[src/rtl/fetch_queue.sv]
`default_nettype none
// ============================================================================
//  Module   : fetch_queue
//  Purpose  : Instruction fetch unit with a small show-ahead queue. Issues
//             one-word reads to a fixed-latency (1 cycle) instruction memory,
//             buffers returned words with their addresses, and flushes on a
//             redirect from the core.
//  Ports    : clk          - clock, rising edge
//             reset        - asynchronous active-low reset
//             imem_req     - word read issued this cycle
//             imem_addr    - word address of the read
//             imem_rdata   - read data, valid one cycle after imem_req
//             redirect     - taken branch / call / return from the core
//             redirect_pc  - new fetch address when redirect=1
//             instr_valid  - queue head is presented
//             instr        - head instruction word
//             instr_pc     - word address of the head instruction
//             instr_ready  - core consumes the head this cycle
//             occupancy    - number of valid queue entries
//  Revision : 1.0 - initial release
// ============================================================================
module fetch_queue #(
   parameter int              size     = 32,
   parameter int              DEPTH    = 4,
   parameter logic [size-1:0] RESET_PC = '0
) (
   input  logic                     clk,
   input  logic                     reset,
   output logic                     imem_req,
   output logic [size-1:0]          imem_addr,
   input  logic [size-1:0]          imem_rdata,
   input  logic                     redirect,
   input  logic [size-1:0]          redirect_pc,
   output logic                     instr_valid,
   output logic [size-1:0]          instr,
   output logic [size-1:0]          instr_pc,
   input  logic                     instr_ready,
   output logic [$clog2(DEPTH):0]   occupancy
);

   localparam int          c_ptr_w = $clog2(DEPTH);
   localparam int          c_cnt_w = c_ptr_w + 1;
   localparam logic [0:0]  c_boot  = 1'b0;
   localparam logic [0:0]  c_run   = 1'b1;

   logic [0:0]          state_q, state_d;
   logic                run;

   logic [size-1:0]     fetch_pc_q, fetch_pc_d;
   logic                inflight_q, inflight_d;
   logic [size-1:0]     inflight_pc_q, inflight_pc_d;
   logic [c_ptr_w-1:0]  wr_ptr_q, wr_ptr_d;
   logic [c_ptr_w-1:0]  rd_ptr_q, rd_ptr_d;
   logic [c_cnt_w-1:0]  count_q, count_d;

   logic [size-1:0]     instr_mem_q [DEPTH];
   logic [size-1:0]     pc_mem_q    [DEPTH];

   logic                push;
   logic                pop;
   logic [c_cnt_w:0]    reserved;

   // ------------------------------------------------------------------------
   // BOOT -> RUN sequencer
   // ------------------------------------------------------------------------
   always_ff @(posedge clk or negedge reset) begin
      if (!reset) begin
         state_q <= c_boot;
      end else begin
         state_q <= state_d;
      end
   end

   always_comb begin
      state_d = state_q;
      case (state_q)
         c_boot:  state_d = c_run;
         c_run:   state_d = c_run;
         default: state_d = c_boot;
      endcase
   end

   always_comb begin
      run = (state_q == c_run);
   end

   // ------------------------------------------------------------------------
   // Request / push / pop decisions
   // ------------------------------------------------------------------------
   // A request reserves a slot for its returning word, so the queue can never
   // be asked to accept a push while full.
   assign reserved  = {1'b0, count_q} + {{c_cnt_w{1'b0}}, inflight_q};
   assign imem_req  = run && !redirect && (reserved < (c_cnt_w + 1)'(DEPTH));
   assign imem_addr = fetch_pc_q;

   // The word returning during a redirect belongs to the abandoned path.
   assign push = inflight_q && !redirect;
   assign pop  = instr_valid && instr_ready && !redirect;

   // ------------------------------------------------------------------------
   // Next-state for fetch pointer, inflight tracking and queue control
   // ------------------------------------------------------------------------
   always_comb begin
      fetch_pc_d    = fetch_pc_q;
      inflight_d    = inflight_q;
      inflight_pc_d = inflight_pc_q;
      wr_ptr_d      = wr_ptr_q;
      rd_ptr_d      = rd_ptr_q;
      count_d       = count_q;

      if (redirect) begin
         fetch_pc_d = redirect_pc;
         inflight_d = 1'b0;
         wr_ptr_d   = '0;
         rd_ptr_d   = '0;
         count_d    = '0;
      end else begin
         if (push) begin
            wr_ptr_d = wr_ptr_q + c_ptr_w'(1);
         end
         if (pop) begin
            rd_ptr_d = rd_ptr_q + c_ptr_w'(1);
         end
         case ({push, pop})
            2'b10:   count_d = count_q + c_cnt_w'(1);
            2'b01:   count_d = count_q - c_cnt_w'(1);
            default: count_d = count_q;
         endcase

         inflight_d = imem_req;
         if (imem_req) begin
            inflight_pc_d = fetch_pc_q;
            fetch_pc_d    = fetch_pc_q + size'(1);
         end
      end
   end

   always_ff @(posedge clk or negedge reset) begin
      if (!reset) begin
         fetch_pc_q    <= RESET_PC;
         inflight_q    <= 1'b0;
         inflight_pc_q <= '0;
         wr_ptr_q      <= '0;
         rd_ptr_q      <= '0;
         count_q       <= '0;
      end else begin
         fetch_pc_q    <= fetch_pc_d;
         inflight_q    <= inflight_d;
         inflight_pc_q <= inflight_pc_d;
         wr_ptr_q      <= wr_ptr_d;
         rd_ptr_q      <= rd_ptr_d;
         count_q       <= count_d;
      end
   end

   // Queue storage carries no reset: contents are qualified by count_q.
   always_ff @(posedge clk) begin
      if (push) begin
         instr_mem_q[wr_ptr_q] <= imem_rdata;
         pc_mem_q[wr_ptr_q]    <= inflight_pc_q;
      end
   end

   // ------------------------------------------------------------------------
   // Show-ahead head presentation
   // ------------------------------------------------------------------------
   assign instr_valid = (count_q != '0);
   assign instr       = instr_mem_q[rd_ptr_q];
   assign instr_pc    = pc_mem_q[rd_ptr_q];
   assign occupancy   = count_q;

endmodule
`default_nettype wire

[config.mk]
export PLATFORM = asap7
export DESIGN_NAME = fetch_queue
export DESIGN_NICKNAME = d
export VERILOG_FILES = /design/src/rtl/fetch_queue.sv
export SDC_FILE = /design/constraint.sdc
export NUM_CORES = 1
export LEC_CHECK = 0
export ABC_AREA = 1
export BUFFER_PORTS_ARGS = -buffer_cell BUFx4_ASAP7_75t_R
export CORE_MARGIN = 2
export CORE_UTILIZATION = 51
export CORNER = BC
export CTS_BUF_LIST = BUFx8_ASAP7_75t_R
export CTS_CLUSTER_DIAMETER = 25
export CTS_CLUSTER_SIZE = 8
export DETAILED_ROUTE_END_ITERATION = 8
export GPL_ROUTABILITY_DRIVEN = 1
export PLACE_DENSITY = 0.72
export RECOVER_POWER = 100
export SETUP_SLACK_MARGIN = 15.0
export SYNTH_ARGS = -nofsm -noshare
export SYNTH_HDL_FRONTEND = slang
export SYNTH_SLANG_ARGS = --single-unit
[constraint.sdc]
# times in ps, capacitances in fF
create_clock -name clk -period 430 [get_ports clk]
set_input_delay 64.5 -clock clk [delete_from_list [all_inputs] [get_ports clk]]
set_output_delay 64.5 -clock clk [all_outputs]
set_load 0.5 [all_outputs]
== After elaboration in Yosys (flattened, before gate mapping) ==
Memory sizes are Yosys's and may differ from the RTL's.
Cells that the tools add are included.

* Add/subtract/negate cells: 6
* Eq/ne operators: 2
* Magnitude comparators: 1
* Bitwise operators: 1
* Reduce and logical (&&, ||, !) cells: 12
* Mux-type cells: 11

{| class="wikitable"
|+ Operators with widths
! operator !! number
|-
| two-way mux 32 bit || 2
|-
| adder 32 x 1 -> 32 bit, second input constant || 1
|-
| two-way mux 2 bit || 4
|-
| case mux 3 bit (2 select lines) || 1
|-
| nonzero test 2 bit || 3
|-
| nonzero test 3 bit || 2
|-
| logical AND 1 bit || 5
|-
| adder 2 x 1 -> 2 bit, second input constant || 2
|-
| adder 3 x 1 -> 4 bit || 1
|-
| < comparator 4 x 3 -> 1 bit, second input constant || 1
|-
| adder 3 x 1 -> 3 bit, second input constant || 1
|-
| two-way mux 1 bit || 3
|-
| two-way mux 3 bit || 1
|-
| subtractor 3 x 1 -> 3 bit, second input constant || 1
|-
| equality test 2 x 1 -> 1 bit, second input constant || 1
|-
| equality test 2 bit, second input constant || 1
|-
| AND reduction 2 bit || 1
|-
| zero test 1 bit || 1
|-
| inverter 1 bit || 1
|}

* Word-level logic and storage cells: 42
* RAM bits: 256
* Bits in registers: 73
* Input bits: 68
* Memories: 2

{| class="wikitable"
|+ Memory list
! memory !! words !! bits a word !! read ports !! clocked after Yosys merged registers in !! wr ports !! RTL line !! text
|-
| instr_mem_q || 4 || 32 || 1 || 0 || 1 || 56 || <nowiki>logic [size-1:0] instr_mem_q [DEPTH];</nowiki>
|-
| pc_mem_q || 4 || 32 || 1 || 0 || 1 || 57 || <nowiki>logic [size-1:0] pc_mem_q [DEPTH];</nowiki>
|}

== Longest topological paths before layout ==
Gate-level depths: netlist of run 1.

* Depth in word-level cells: 6
* Mapped depth: 10

== Worst setup path before layout of run 1 ==
No wires, ideal clock.

* Path type: input -> output
* Start: input redirect
* End: output imem_req
* Buffers on the path: 2
* Required time: 365.5 ps
* Slack: 205.2 ps
* Data arrival time: 160.3 ps
* Stages on the path: 6
* Cell sequence: BUFx6f INVx3 AND3x4 NAND2x2 INVx1 BUFx3

* Longest elaborated chain between the ends: 3

{| class="wikitable"
|+ Ends and longest elaborated chain
! element !! RTL line !! text
|-
| start, declared || 32 || <nowiki>input logic redirect,</nowiki>
|-
| zero test 1 bit || 93 || <nowiki>assign imem_req = run && !redirect && (reserved < (c_cnt_w + 1)'(DEPTH));</nowiki>
|-
| logical AND 1 bit (2 in a row) || 93 ||
|-
| end, declared || 29 || <nowiki>output logic imem_req,</nowiki>
|}

No other way between the ends.

== Worst setup path in the final report of run 1 ==
* Start: input redirect
* End: memory instr_mem_q[0][10]

* Longest elaborated chain between the ends: 4

{| class="wikitable"
|+ Ends and longest elaborated chain
! element !! RTL line !! text
|-
| zero test 1 bit || 97 || <nowiki>assign push = inflight_q && !redirect;</nowiki>
|-
| logical AND 1 bit || 97 ||
|-
| two-way mux 1 bit || 158 || <nowiki>if (push) begin</nowiki>
|-
| two-way mux 1 bit (not written as such) || 159 || <nowiki>instr_mem_q[wr_ptr_q] <= imem_rdata;</nowiki>
|-
| end, declared || 56 ||
|}

No other way between the ends.

==> results of run 1 <==
[power by group]
part / internal (mW) / switching, mW
Sequential: 1.56 / 0.205
Clock: 0.512 / 0.416
Combinational: 0.738 / 0.517
[routing by layer]
| layer | vias to the layer above | routed length, um | GRT usage [%] | share of wire, % |
|---|---|---|---|---|
| M5 | 0 | 135 | 1.99 | 2.9 |
| M4 | 134 | 464 | 3.15 | 9.9 |
| M3 | 741 | 2150 | 16.8 | 46 |
| M6 | 0 | 0 | 0 | 0 |
| M1 | 5934 | - | - | - |
| M2 | 8350 | 1920 | 21.5 | 41 |
| M7 | - | 0 | 0 | 0 |
[through the flow]
stage / setup slack, ps / util [%] / cell area, um2 / total power [mW] / cells
detailed placement: 89.3 / 56.1 / 245 / 3.05 / 2013
global route: 39.0 / 58.0 / 253 / 4.08 / 2077
global placement: 94.2 / 56.1 / 245 / 3.04 / 2013
finish: 50.9 / 58.0 / 253 / 3.94 / 2077
floorplan: 205 / - / 230 / 2.71 / 1790
CTS: 86.8 / 58.2 / 254 / 3.97 / 2077
[flip-flops by register name, summed over array words and instances, names as in the netlist]
signal	count
instr_mem_q	128
pc_mem_q	128
imem_addr	32
inflight_pc_q	32
occupancy	3
rd_ptr_q	2
wr_ptr_q	2
inflight_q	1
run	1
[layout by cell type, fill, tap and decap left out, types with 12 or more instances in the layout]
cell	count
XOR2x2_ASAP7_75t_R	15
DFFHQNx1_ASAP7_75t_R	256
INVx1_ASAP7_75t_R	103
AOI22x1_ASAP7_75t_R	15
DFFASRHQNx1_ASAP7_75t_R	73
AND3x1_ASAP7_75t_R	15
NOR2x1_ASAP7_75t_R	163
NAND3x1_ASAP7_75t_R	12
BUFx8_ASAP7_75t_R	48
AO21x1_ASAP7_75t_R	355
OA21x2_ASAP7_75t_R	189
BUFx2_ASAP7_75t_R	16
BUFx4_ASAP7_75t_R	166
TIEHIx1_ASAP7_75t_R	74
OAI21x1_ASAP7_75t_R	38
AOI21x1_ASAP7_75t_R	26
NAND2x1_ASAP7_75t_R	329
[worst min-delay path, cell delays in order]
cell and delay [ps]:
BUFx4_ASAP7_75t_R 16, AOI22x1_ASAP7_75t_R 8, OAI21x1_ASAP7_75t_R 5
[path summary, 6_finish.rpt]
| path | end | slack [ps] | cells past startpoint |
|---|---|---|---|
| setup / recovery | instr_mem_q[0][10]$_DFFE_PP_ | 51 | 6 |
| hold / removal | imem_addr[15]$_DFFE_PN0P_ | 16 | 3 |
| setup reg to reg | instr_mem_q[0][10]$_DFFE_PP_ | 85 | 5 |
| hold reg to reg | pc_mem_q[0][28]$_DFFE_PP_ | 36 | 1 |
| max in group asynchronous | inflight_q$_DFF_PN0_ | 321 | 1 |
| min in group asynchronous | imem_addr[0]$_DFFE_PN0P_ | 39 | 1 |
[layout make-up]
cell class,instances,area [um2]
tie cells,74,3.24
clock inverters,16,0.831
flip-flops and latches,329,102
fillers,2302,183
multi-input cells,1175,111
well taps,154,4.49
repair buffers,188,19.1
inverters,93,4.14
clock buffers,48,8.40
[logic make-up after synthesis]
group	Yosys count	synth area share, %
AO/OA/AOI/OAI	625	26.6
AND/OR/NAND/NOR	535	21.3
flip-flops	329	45.2
buffers and inverters	212	5.83
XOR/XNOR	15	1.06
other	1	0.0193
==> summary.txt, run 1 <==
launch instance of the worst register-to-register path: inflight_q$_DFF_PN0_
clk slew on worst S/H paths: 11 ps
post-detailed-route count of antenna-violating nets: 0
max-cap viol count: 1
critical path start-end classification: in2reg
clock skew after layout: 4.39 ps
die boundary width: 25.1 um
Final Wtd Congestion: 0.544
overall die area: 629 um2
synth cell count leaders: AO21x1_ASAP7_75t_R, NAND2x1_ASAP7_75t_R, DFFHQNx1_ASAP7_75t_R
setup violators final: 0
min-delay worst type: in2reg
number of top-level pins: 169
wire length of the first global-routing pass: 7360 um
library cell with the largest summed area after synthesis: DFFHQNx1_ASAP7_75t_R
fraction of registers with async set or reset after synthesis: 22.2%
beginning of the critical path: redirect
dpl hpwl: 3070 um
Slew @ Worst Pin: 409 ps
placeable core area: 437 um2
first-pass detailed-route iteration total: 3
depth of the CTS H-tree: 2
total negative slack: 0 ps
required time at the endpoint of the critical path: 483 ps
post-route minimum period: 379 ps
count leader, synth: AO21x1_ASAP7_75t_R
Leakage Power: 148 nW
DR WL/cell: 2.25 um
total number of vias: 15159
DR iter-0 viols: 342
Synth top area share: 32.9%
die height: 25.1 um
TritonCTS buffer count: 47
worst slew slack as a fraction of its limit: -27.8%
post-synthesis sequential area ratio: 45.2%
Hold Fails Final Rpt: 0
Netlist cell types: 27
Port Buffer Count: 168
starting utilization of the core area: 51.9%
Cell Rows: 77
layout overhead on the synthesized area: 11.8%
Bufs and invs on worst path: 2
CTS tree: built
crit-path cells: BUFx2 -> NOR2x1 -> AND2x2 -> NAND2x1 -> BUFx2 -> OA21x2
Critical Path AT: 432 ps
number of warnings issued by yosys: 1
cts-stage hold buffer count: 0
violated checks: max-capacitance violations, max-slew violations
count of unresolved DRC violations after routing: 0
combined global-route utilization of all metal layers: 8.87%
run status: finished, violations left
clk sinks: 329
crit path max-delay cell type: BUFx2_ASAP7_75t_R
cts repair resizes: 0
number of inserted diodes: 0
maximum number of pins on one net before global-route repair: 131
Startpoint Class: input port
hold slack: 16.3 ps
Achievable Freq: 2.64 GHz
number of global-route vias before repair: 14010
setup bufs post-CTS: 0
Crit path max-delay family: simple AND/OR/NAND/NOR gates
max-slew violation total from the final report: 101
largest stage delay on the critical path: 78 ps
VDD IR-drop max: 0.00493 V
Synth Cell Area: 227 um2
final net count: 1976
clock latency at the later pin of the worst-skew pair: 65 ps
critical path capture point type: flop
top flip-flop cell by instance count after synthesis: DFFHQNx1_ASAP7_75t_R
cell types occupying the most area after synthesis: DFFHQNx1_ASAP7_75t_R, AO21x1_ASAP7_75t_R, NAND2x1_ASAP7_75t_R, DFFASRHQNx1_ASAP7_75t_R, OA21x2_ASAP7_75t_R
total wire length: 4670 um
post-synthesis instance total: 1717
library cell appearing most often on the critical path: BUFx2_ASAP7_75t_R
final cycle utilization of the critical path: 88.2%
FF+latch count, synth: 329
setup repair after global routing missed its margin: no
average cell area after synthesis: 0.132 um2
Avg Vias per Cell: 7.30
clock tree root driver cell: BUFx8_ASAP7_75t_R
power density normalized to cell area: 15600 nW/um2
GRT Residual Overflow: 0
launch instance of the worst min-delay path: redirect_pc[15]
proportion of layout cells with a drive suffix above 1: 23.9%
largest fanout on the critical path: 38
Longest Clk Path Bufs: 3
No activity file was read; power rests on OpenSTA's default activity.
==> run 2, diff against run 1 <==
--- a/config.mk
+++ b/config.mk
@@ -5,7 +5,6 @@
 export SDC_FILE = /design/constraint.sdc
 export NUM_CORES = 1
 export LEC_CHECK = 0
-export ABC_AREA = 1
 export BUFFER_PORTS_ARGS = -buffer_cell BUFx4_ASAP7_75t_R
 export CORE_MARGIN = 2
 export CORE_UTILIZATION = 51
@@ -15,7 +14,7 @@
 export CTS_CLUSTER_SIZE = 8
 export DETAILED_ROUTE_END_ITERATION = 8
 export GPL_ROUTABILITY_DRIVEN = 1
-export PLACE_DENSITY = 0.72
+export PLACE_DENSITY = 0.81
 export RECOVER_POWER = 100
 export SETUP_SLACK_MARGIN = 15.0
 export SYNTH_ARGS = -nofsm -noshare
==> run 2 against run 1 <==
  * The flow now finishes without violations
  * Highest routed layer unchanged
  * Global-route usage about the same
  * Clock power about the same
  * Area after synthesis down 1.5%
  * Non-clock buffer count down 3
  * Final cell count down 0.58%
  * Core utilization up 0.26 points
==> summary.txt, run 2 <==
post-route minimum period: 394 ps (was 379 ps)
DR iter-0 viols: 398 (was 342)
number of warnings issued by yosys: 1 (unchanged)
power density normalized to cell area: 14900 nW/um2 (was 15600 nW/um2)
Slew @ Worst Pin: 283 ps (was 409 ps)
Achievable Freq: 2.54 GHz (was 2.64 GHz)
post-synthesis instance total: 1717 (unchanged)
proportion of layout cells with a drive suffix above 1: 30.0% (was 23.9%)
number of inserted diodes: 0 (unchanged)
Netlist cell types: 34 (was 27)
hold slack: 20.7 ps (was 16.3 ps)
layout overhead on the synthesized area: 11.7% (was 11.8%)
overall die area: 621 um2 (was 629 um2)
Final Wtd Congestion: 0.571 (was 0.544)
clock latency at the later pin of the worst-skew pair: 65 ps (about the same)
cts repair resizes: 0 (unchanged)
Startpoint Class: flop (was input port)
number of fill cells in the layout: 2184 (was 2302)
Avg Vias per Cell: 7.41 (was 7.30)
run status: completed (was finished, violations left)
post-synthesis sequential area ratio: 45.8% (was 45.2%)
die height: 24.9 um (was 25.1 um)
Synth top area share: 33.4% (was 32.9%)
FF+latch count, synth: 329 (unchanged)
total negative slack: 0 ps (unchanged)
wire length of the first global-routing pass: 7240 um (was 7360 um)
hold depth: 2 (was 3)
Routed M4 length: 572 um (was 464 um)
number of global-route vias before repair: 13898 (was 14010)
setup violators final: 0 (unchanged)
combined global-route utilization of all metal layers: 8.86% (was 8.87%)
clock tree root driver cell: BUFx8_ASAP7_75t_R (unchanged)
clk sinks: 329 (unchanged)
first-pass detailed-route iteration total: 4 (was 3)
post-detailed-route count of antenna-violating nets: 0 (unchanged)
wire length on M2: 1770 um (was 1920 um)
critical path start-end classification: reg2out (was in2reg)
VDD IR-drop max: 0.00462 V (was 0.00493 V)
leading registers by flop count: instr_mem_q: 128 flops, pc_mem_q: 128 flops (unchanged)
DR WL/cell: 2.26 um (was 2.25 um)
most common library cell in the layout ignoring fill and taps: AO21x1_ASAP7_75t_R (unchanged)
fraction of registers with async set or reset after synthesis: 22.2% (unchanged)
Cell Rows: 76 (was 77)
amount of wire on M3 after detailed routing: 2140 um (was 2150 um)
fraction of M3 tracks used by global routing: 16.9% (was 16.8%)
busiest metal layer after global routing: M2 (unchanged)
total number of vias: 15294 (was 15159)
multi-input logic area: 104 um2 (was 111 um2)
count of unresolved DRC violations after routing: 0 (unchanged)
Hold Fails Final Rpt: 0 (unchanged)
depth of the CTS H-tree: 2 (unchanged)
CTS tree: built (unchanged)
cell types occupying the most area after synthesis: DFFHQNx1_ASAP7_75t_R, DFFASRHQNx1_ASAP7_75t_R, AO21x1_ASAP7_75t_R, NAND2x1_ASAP7_75t_R, AND2x2_ASAP7_75t_R (was DFFHQNx1_ASAP7_75t_R, AO21x1_ASAP7_75t_R, NAND2x1_ASAP7_75t_R, DFFASRHQNx1_ASAP7_75t_R, OA21x2_ASAP7_75t_R)
sequential standard cell area: 102 um2 (unchanged)
Synth Cell Area: 223 um2 (was 227 um2)
max-slew violation total from the final report: 0 (was 101)
max-cap viol count: 0 (was 1)
maximum number of pins on one net before global-route repair: 119 (was 131)
most frequent cells in the layout: AO21x1_ASAP7_75t_R, DFFHQNx1_ASAP7_75t_R, INVx1_ASAP7_75t_R (was AO21x1_ASAP7_75t_R, NAND2x1_ASAP7_75t_R, DFFHQNx1_ASAP7_75t_R)
TritonCTS buffer count: 47 (unchanged)
Port Buffer Count: 168 (unchanged)
critical path capture point type: output port (was flop)
Critical Path AT: 330 ps (was 432 ps)
final net count: 1966 (was 1976)
dpl hpwl: 3090 um (was 3070 um)
reg2reg path depth: 4 (was 5)
count leader, synth: AO21x1_ASAP7_75t_R (unchanged)
total wire length: 4660 um (was 4670 um)
starting utilization of the core area: 52.2% (was 51.9%)
cts-stage hold buffer count: 0 (unchanged)
setup bufs post-CTS: 0 (unchanged)
worst slew slack as a fraction of its limit: 11.4% (was -27.8%)
clock skew after layout: 4.08 ps (was 4.39 ps)
GRT Residual Overflow: 0 (unchanged)
M4 Track Usage GR: 3.39% (was 3.15%)
die boundary width: 24.9 um (was 25.1 um)
M2 Track Usage GR: 20.9% (was 21.5%)
synth cell count leaders: AO21x1_ASAP7_75t_R, DFFHQNx1_ASAP7_75t_R, INVx1_ASAP7_75t_R (was AO21x1_ASAP7_75t_R, NAND2x1_ASAP7_75t_R, DFFHQNx1_ASAP7_75t_R)
clk slew on worst S/H paths: 10 ps (was 11 ps)
final cycle utilization of the critical path: 91.7% (was 88.2%)
library cell with the largest summed area after synthesis: DFFHQNx1_ASAP7_75t_R (unchanged)
top flip-flop cell by instance count after synthesis: DFFHQNx1_ASAP7_75t_R (unchanged)
largest fanout on the critical path: 118 (was 38)
placeable core area: 428 um2 (was 437 um2)
Leakage Power: 152 nW (was 148 nW)
average cell area after synthesis: 0.130 um2 (was 0.132 um2)
Longest Clk Path Bufs: 3 (unchanged)
setup repair after global routing missed its margin: no (unchanged)
number of top-level pins: 169 (unchanged)
min-delay worst type: in2reg (unchanged)
required time at the endpoint of the critical path: 366 ps (was 483 ps)
run 2: cell count changes after synthesis, sizes merged, moves of 65 or more:
cell / delta
AND2: +141
AO21: -65
INV: +83
NAND2: -179
OA21: -93
OA211: +65
run 2: worst max-delay path, cell delays in order (launching register included):
cell and delay [ps]:
DFFASRHQNx1_ASAP7_75t_R 58, BUFx6f_ASAP7_75t_R 29, OA211x2_ASAP7_75t_R 62, AO21x1_ASAP7_75t_R 18, BUFx4_ASAP7_75t_R 19
run 2: final timing paths:
check                                          from  slack [ps]                          end
setup / recovery            rd_ptr_q[0]$_DFFE_PN0P_          36                     instr[5]
hold / removal                        imem_rdata[9]          21  instr_mem_q[3][9]$_DFFE_PP_
setup reg to reg               inflight_q$_DFF_PN0_          73     pc_mem_q[3][2]$_DFFE_PP_
hold reg to reg            pc_mem_q[1][0]$_DFFE_PP_          38     pc_mem_q[1][0]$_DFFE_PP_
max in group asynchronous                     reset         325     imem_addr[8]$_DFFE_PN0P_
min in group asynchronous                     reset          38     occupancy[0]$_DFFE_PN0P_
run 2: per-stage QoR:
| step | utilization [%] | area (um2) | cells | setup WS [ps] | total power [mW] |
|---|---|---|---|---|---|
| final | 58.3 | 249 | 2065 | 35.6 | 3.72 |
| after global routing | 58.3 | 249 | 2065 | 27.6 | 3.83 |
| after CTS | 58.4 | 250 | 2065 | 73.7 | 3.73 |
| after detailed placement | 56.3 | 241 | 2001 | 138 | 2.82 |
| after global placement | 56.3 | 241 | 2001 | 139 | 2.81 |
| after floorplan | - | 226 | 1790 | 203 | 2.45 |
run 2: area by class of cell:
type	instances	area share, %
clock buffer	48	3.37
clock inverter	16	0.333
inverter	176	3.09
multi-input combinational	1085	41.6
sequential	329	41.0
tap	152	1.78
tie	74	1.30
timing repair buffer	185	7.45
run 2: cell families (layout without fill, tap and decap cells):
kind of cell	Yosys count	count (layout)	synth area share [%]
flops	329	329	45.8
xor+xnor	10	10	0.719
compound gates	560	560	25.1
other cells	1	74	0.0196
simple gates	515	515	20.6
buf+inv	302	425	7.64
run 2: layer usage:
layer  share of wire, %  vias to the layer above
M1                    -                     5933
M2                   38                     8224
M3                   46                      976
M4                   12                      161
M5                  3.7                        0
M6                    0                        0
M7                    0                        -
run 2: where the power goes:
part	internal, mW	leakage, nW	switching, mW
logic	0.669	98.1	0.451
clock network	0.512	7.71	0.412
registers	1.48	46.3	0.189
total	2.66	152	1.05
==> run 3, diff against run 2 <==
--- a/config.mk
+++ b/config.mk
@@ -7,14 +7,14 @@
 export LEC_CHECK = 0
 export BUFFER_PORTS_ARGS = -buffer_cell BUFx4_ASAP7_75t_R
 export CORE_MARGIN = 2
-export CORE_UTILIZATION = 51
+export CORE_UTILIZATION = 55
 export CORNER = BC
 export CTS_BUF_LIST = BUFx8_ASAP7_75t_R
 export CTS_CLUSTER_DIAMETER = 25
 export CTS_CLUSTER_SIZE = 8
 export DETAILED_ROUTE_END_ITERATION = 8
 export GPL_ROUTABILITY_DRIVEN = 1
-export PLACE_DENSITY = 0.81
+export PLACE_DENSITY = 0.86
 export RECOVER_POWER = 100
 export SETUP_SLACK_MARGIN = 15.0
 export SYNTH_ARGS = -nofsm -noshare
==> run 3 against run 2 <==
  * The flow now finishes with violations (max-capacitance violations, max-slew violations, negative setup slack)
  * Sequential power is essentially flat
  * Global-route usage up 0.50 points
  * Die area down 6.1%
  * Clock-buffer cell count up 1
  * Clock skew hardly changed
  * Core utilization grew 3.8 points
  * Worst hold slack gained 0.31 ps
  * Fmax fell by 9.4%
  * Via count grew 0.99%
  * First-iteration DRC count is 33% higher
  * Register-to-register slack better by 4 ps
  * Sequential share of layout area is essentially flat
  * Highest routed layer is now M6
==> summary.txt, run 3 (same netlist as run 2, synthesis figures left out) <==
total chip power: 3.73 mW (was 3.72 mW)
combined global-route utilization of all metal layers: 9.36% (was 8.86%)
capturing element of the worst setup path: instr[17] (was instr[5])
dpl hpwl: 3020 um (was 3090 um)
total cell area at the placement stage: 241 um2 (about the same)
worst slew slack as a fraction of its limit: -14.6% (was 11.4%)
final cycle utilization of the critical path: 101% (was 91.7%)
min-delay worst type: in2reg (unchanged)
required time at the endpoint of the critical path: 366 ps (about the same)
number of top-level pins: 169 (unchanged)
post-route minimum period: 436 ps (was 394 ps)
most common library cell in the layout ignoring fill and taps: AO21x1_ASAP7_75t_R (unchanged)
largest fanout on the critical path: 146 (was 118)
Startpoint Class: flop (unchanged)
proportion of layout cells with a drive suffix above 1: 29.9% (was 30.0%)
cts repair resizes: 0 (unchanged)
Cell Rows: 74 (was 76)
largest stage delay on the critical path: 73 ps (was 62 ps)
clock tree root driver cell: BUFx8_ASAP7_75t_R (unchanged)
busiest metal layer after global routing: M2 (unchanged)
placeable core area: 401 um2 (was 428 um2)
Avg Vias per Cell: 7.51 (was 7.41)
overall die area: 583 um2 (was 621 um2)
total negative slack: -30.9 ps (was 0 ps)
TritonCTS buffer count: 47 (unchanged)
Critical Path AT: 371 ps (was 330 ps)
depth of the CTS H-tree: 2 (unchanged)
post-detailed-route count of antenna-violating nets: 0 (unchanged)
Final Worst Setup Slack: -5.53 ps (was 35.6 ps)
Achievable Freq: 2.30 GHz (was 2.54 GHz)
worst reg2reg path endpoint: instr_mem_q[2][6]$_DFFE_PP_ (was pc_mem_q[3][2]$_DFFE_PP_)
GRT Residual Overflow: 0 (unchanged)
clk slew on worst S/H paths: 11 ps (was 10 ps)
Register-to-Register Setup Slack: 77 ps (was 73 ps)
total non-filler cell area in the finished layout: 249 um2 (about the same)
violated checks: max-capacitance violations, max-slew violations, negative setup slack
wire length of the first global-routing pass: 7250 um (was 7240 um)
beginning of the critical path: rd_ptr_q[0]$_DFFE_PN0P_ (unchanged)
clock latency at the later pin of the worst-skew pair: 65 ps (about the same)
number of inserted diodes: 0 (unchanged)
total wire length: 4640 um (was 4660 um)
Hold Fails Final Rpt: 0 (unchanged)
M2 Track Usage GR: 21.8% (was 20.9%)
Final Wtd Congestion: 0.544 (was 0.571)
clk sinks: 329 (unchanged)
DR WL/cell: 2.26 um (about the same)
DR iter-0 viols: 531 (was 398)
critical path capture point type: output port (unchanged)
Longest Clk Path Bufs: 3 (unchanged)
count of unresolved DRC violations after routing: 0 (unchanged)
Slew @ Worst Pin: 367 ps (was 283 ps)
Leakage Power: 152 nW (about the same)
clock skew after layout: 4.13 ps (was 4.08 ps)
maximum number of pins on one net before global-route repair: 147 (was 119)
run status: finished, violations left (was completed)
critical path start-end classification: reg2out (unchanged)
most frequent cells in the layout: AO21x1_ASAP7_75t_R, DFFHQNx1_ASAP7_75t_R, INVx1_ASAP7_75t_R (unchanged)
final core area utilization: 62.0% (was 58.3%)
cts-stage hold buffer count: 0 (unchanged)
CTS tree: built (unchanged)
number of fill cells in the layout: 1983 (was 2184)
number of global-route vias before repair: 13983 (was 13898)
setup violators final: 9 (was 0)
Port Buffer Count: 168 (unchanged)
VDD IR-drop max: 0.00549 V (was 0.00462 V)
launch instance of the worst register-to-register path: inflight_q$_DFF_PN0_ (unchanged)
first-pass detailed-route iteration total: 4 (unchanged)
fraction of M3 tracks used by global routing: 18.0% (was 16.9%)
die height: 24.1 um (was 24.9 um)
total number of vias: 15445 (was 15294)
die boundary width: 24.1 um (was 24.9 um)
final net count: 1964 (was 1966)
reg2reg path depth: 5 (was 4)
crit path max-delay cell type: OA211x2_ASAP7_75t_R (unchanged)
leading registers by flop count: instr_mem_q: 128 flops, pc_mem_q: 128 flops (unchanged)
hold slack: 21.0 ps (was 20.7 ps)
setup bufs post-CTS: 0 (unchanged)
max-cap viol count: 1 (was 0)
layout overhead on the synthesized area: 11.6% (was 11.7%)
setup repair after global routing missed its margin: no (unchanged)
M4 Track Usage GR: 3.81% (was 3.39%)
max-slew violation total from the final report: 161 (was 0)
crit-path cells: BUFx6f -> OA211x2 -> AO21x1 -> BUFx4 (unchanged)
power density normalized to cell area: 15000 nW/um2 (was 14900 nW/um2)
starting utilization of the core area: 55.6% (was 52.2%)
[run 3: changes by cell type in the layout (fill, tap and decap cells not counted), sizes merged]
cell,change
INV,-3
BUF,-1
[run 3: layout make-up]
class                           count  area, um2  share of cell area [%]
Multi-Input combinational cell   1085        104                    41.7
Sequential cell                   329        102                    41.1
Timing Repair Buffer              183       18.4                    7.40
Clock buffer                       49       8.57                    3.44
Inverter                          176       7.70                    3.09
Tap cell                          148       4.32                    1.73
Tie cell                           74       3.24                    1.30
Clock inverter                     13      0.627                   0.252
[run 3: critical path, delay by kind of cell (launching register included)]
family | cells | cell delay, ps
buffers and inverters | 2 | 55
DFF | 1 | 51
AOI/OAI and AO/OA | 2 | 91
[run 3: where the power goes]
group          switching (mW)  internal (mW)  total [mW]
clock network           0.410          0.520       0.930
logic                   0.453          0.677        1.13
registers               0.189           1.48        1.67
[run 3: worst min-delay path by stage]
stage                                    startpoint                            to  slack [ps]  cells past startpoint
final                                imem_rdata[20]  instr_mem_q[3][20]$_DFFE_PP_          21                      2
after global routing                 imem_rdata[21]  instr_mem_q[3][21]$_DFFE_PP_          18                      2
after CTS                             imem_rdata[2]   instr_mem_q[3][2]$_DFFE_PP_          18                      2
after detailed placement  pc_mem_q[2][26]$_DFFE_PP_     pc_mem_q[2][26]$_DFFE_PP_          38                      1
after global placement     pc_mem_q[1][4]$_DFFE_PP_      pc_mem_q[1][4]$_DFFE_PP_          37                      1
after floorplan           pc_mem_q[1][10]$_DFFE_PP_     pc_mem_q[1][10]$_DFFE_PP_          37                      1
[run 3: layer usage]
metal / part of all wire, % / wire length [um]
M4: 14 / 631
M7: 0 / 0
M2: 36 / 1680
M5: 3.3 / 152
M3: 47 / 2180
M6: 0.022 / 1
[run 3: stage by stage]
step	worst slack, ps	instances
after floorplan	203	1790
after global placement	102	1995
after detailed placement	101	1995
after CTS	87.7	2057
after global routing	25.7	2057
final	-5.53	2057
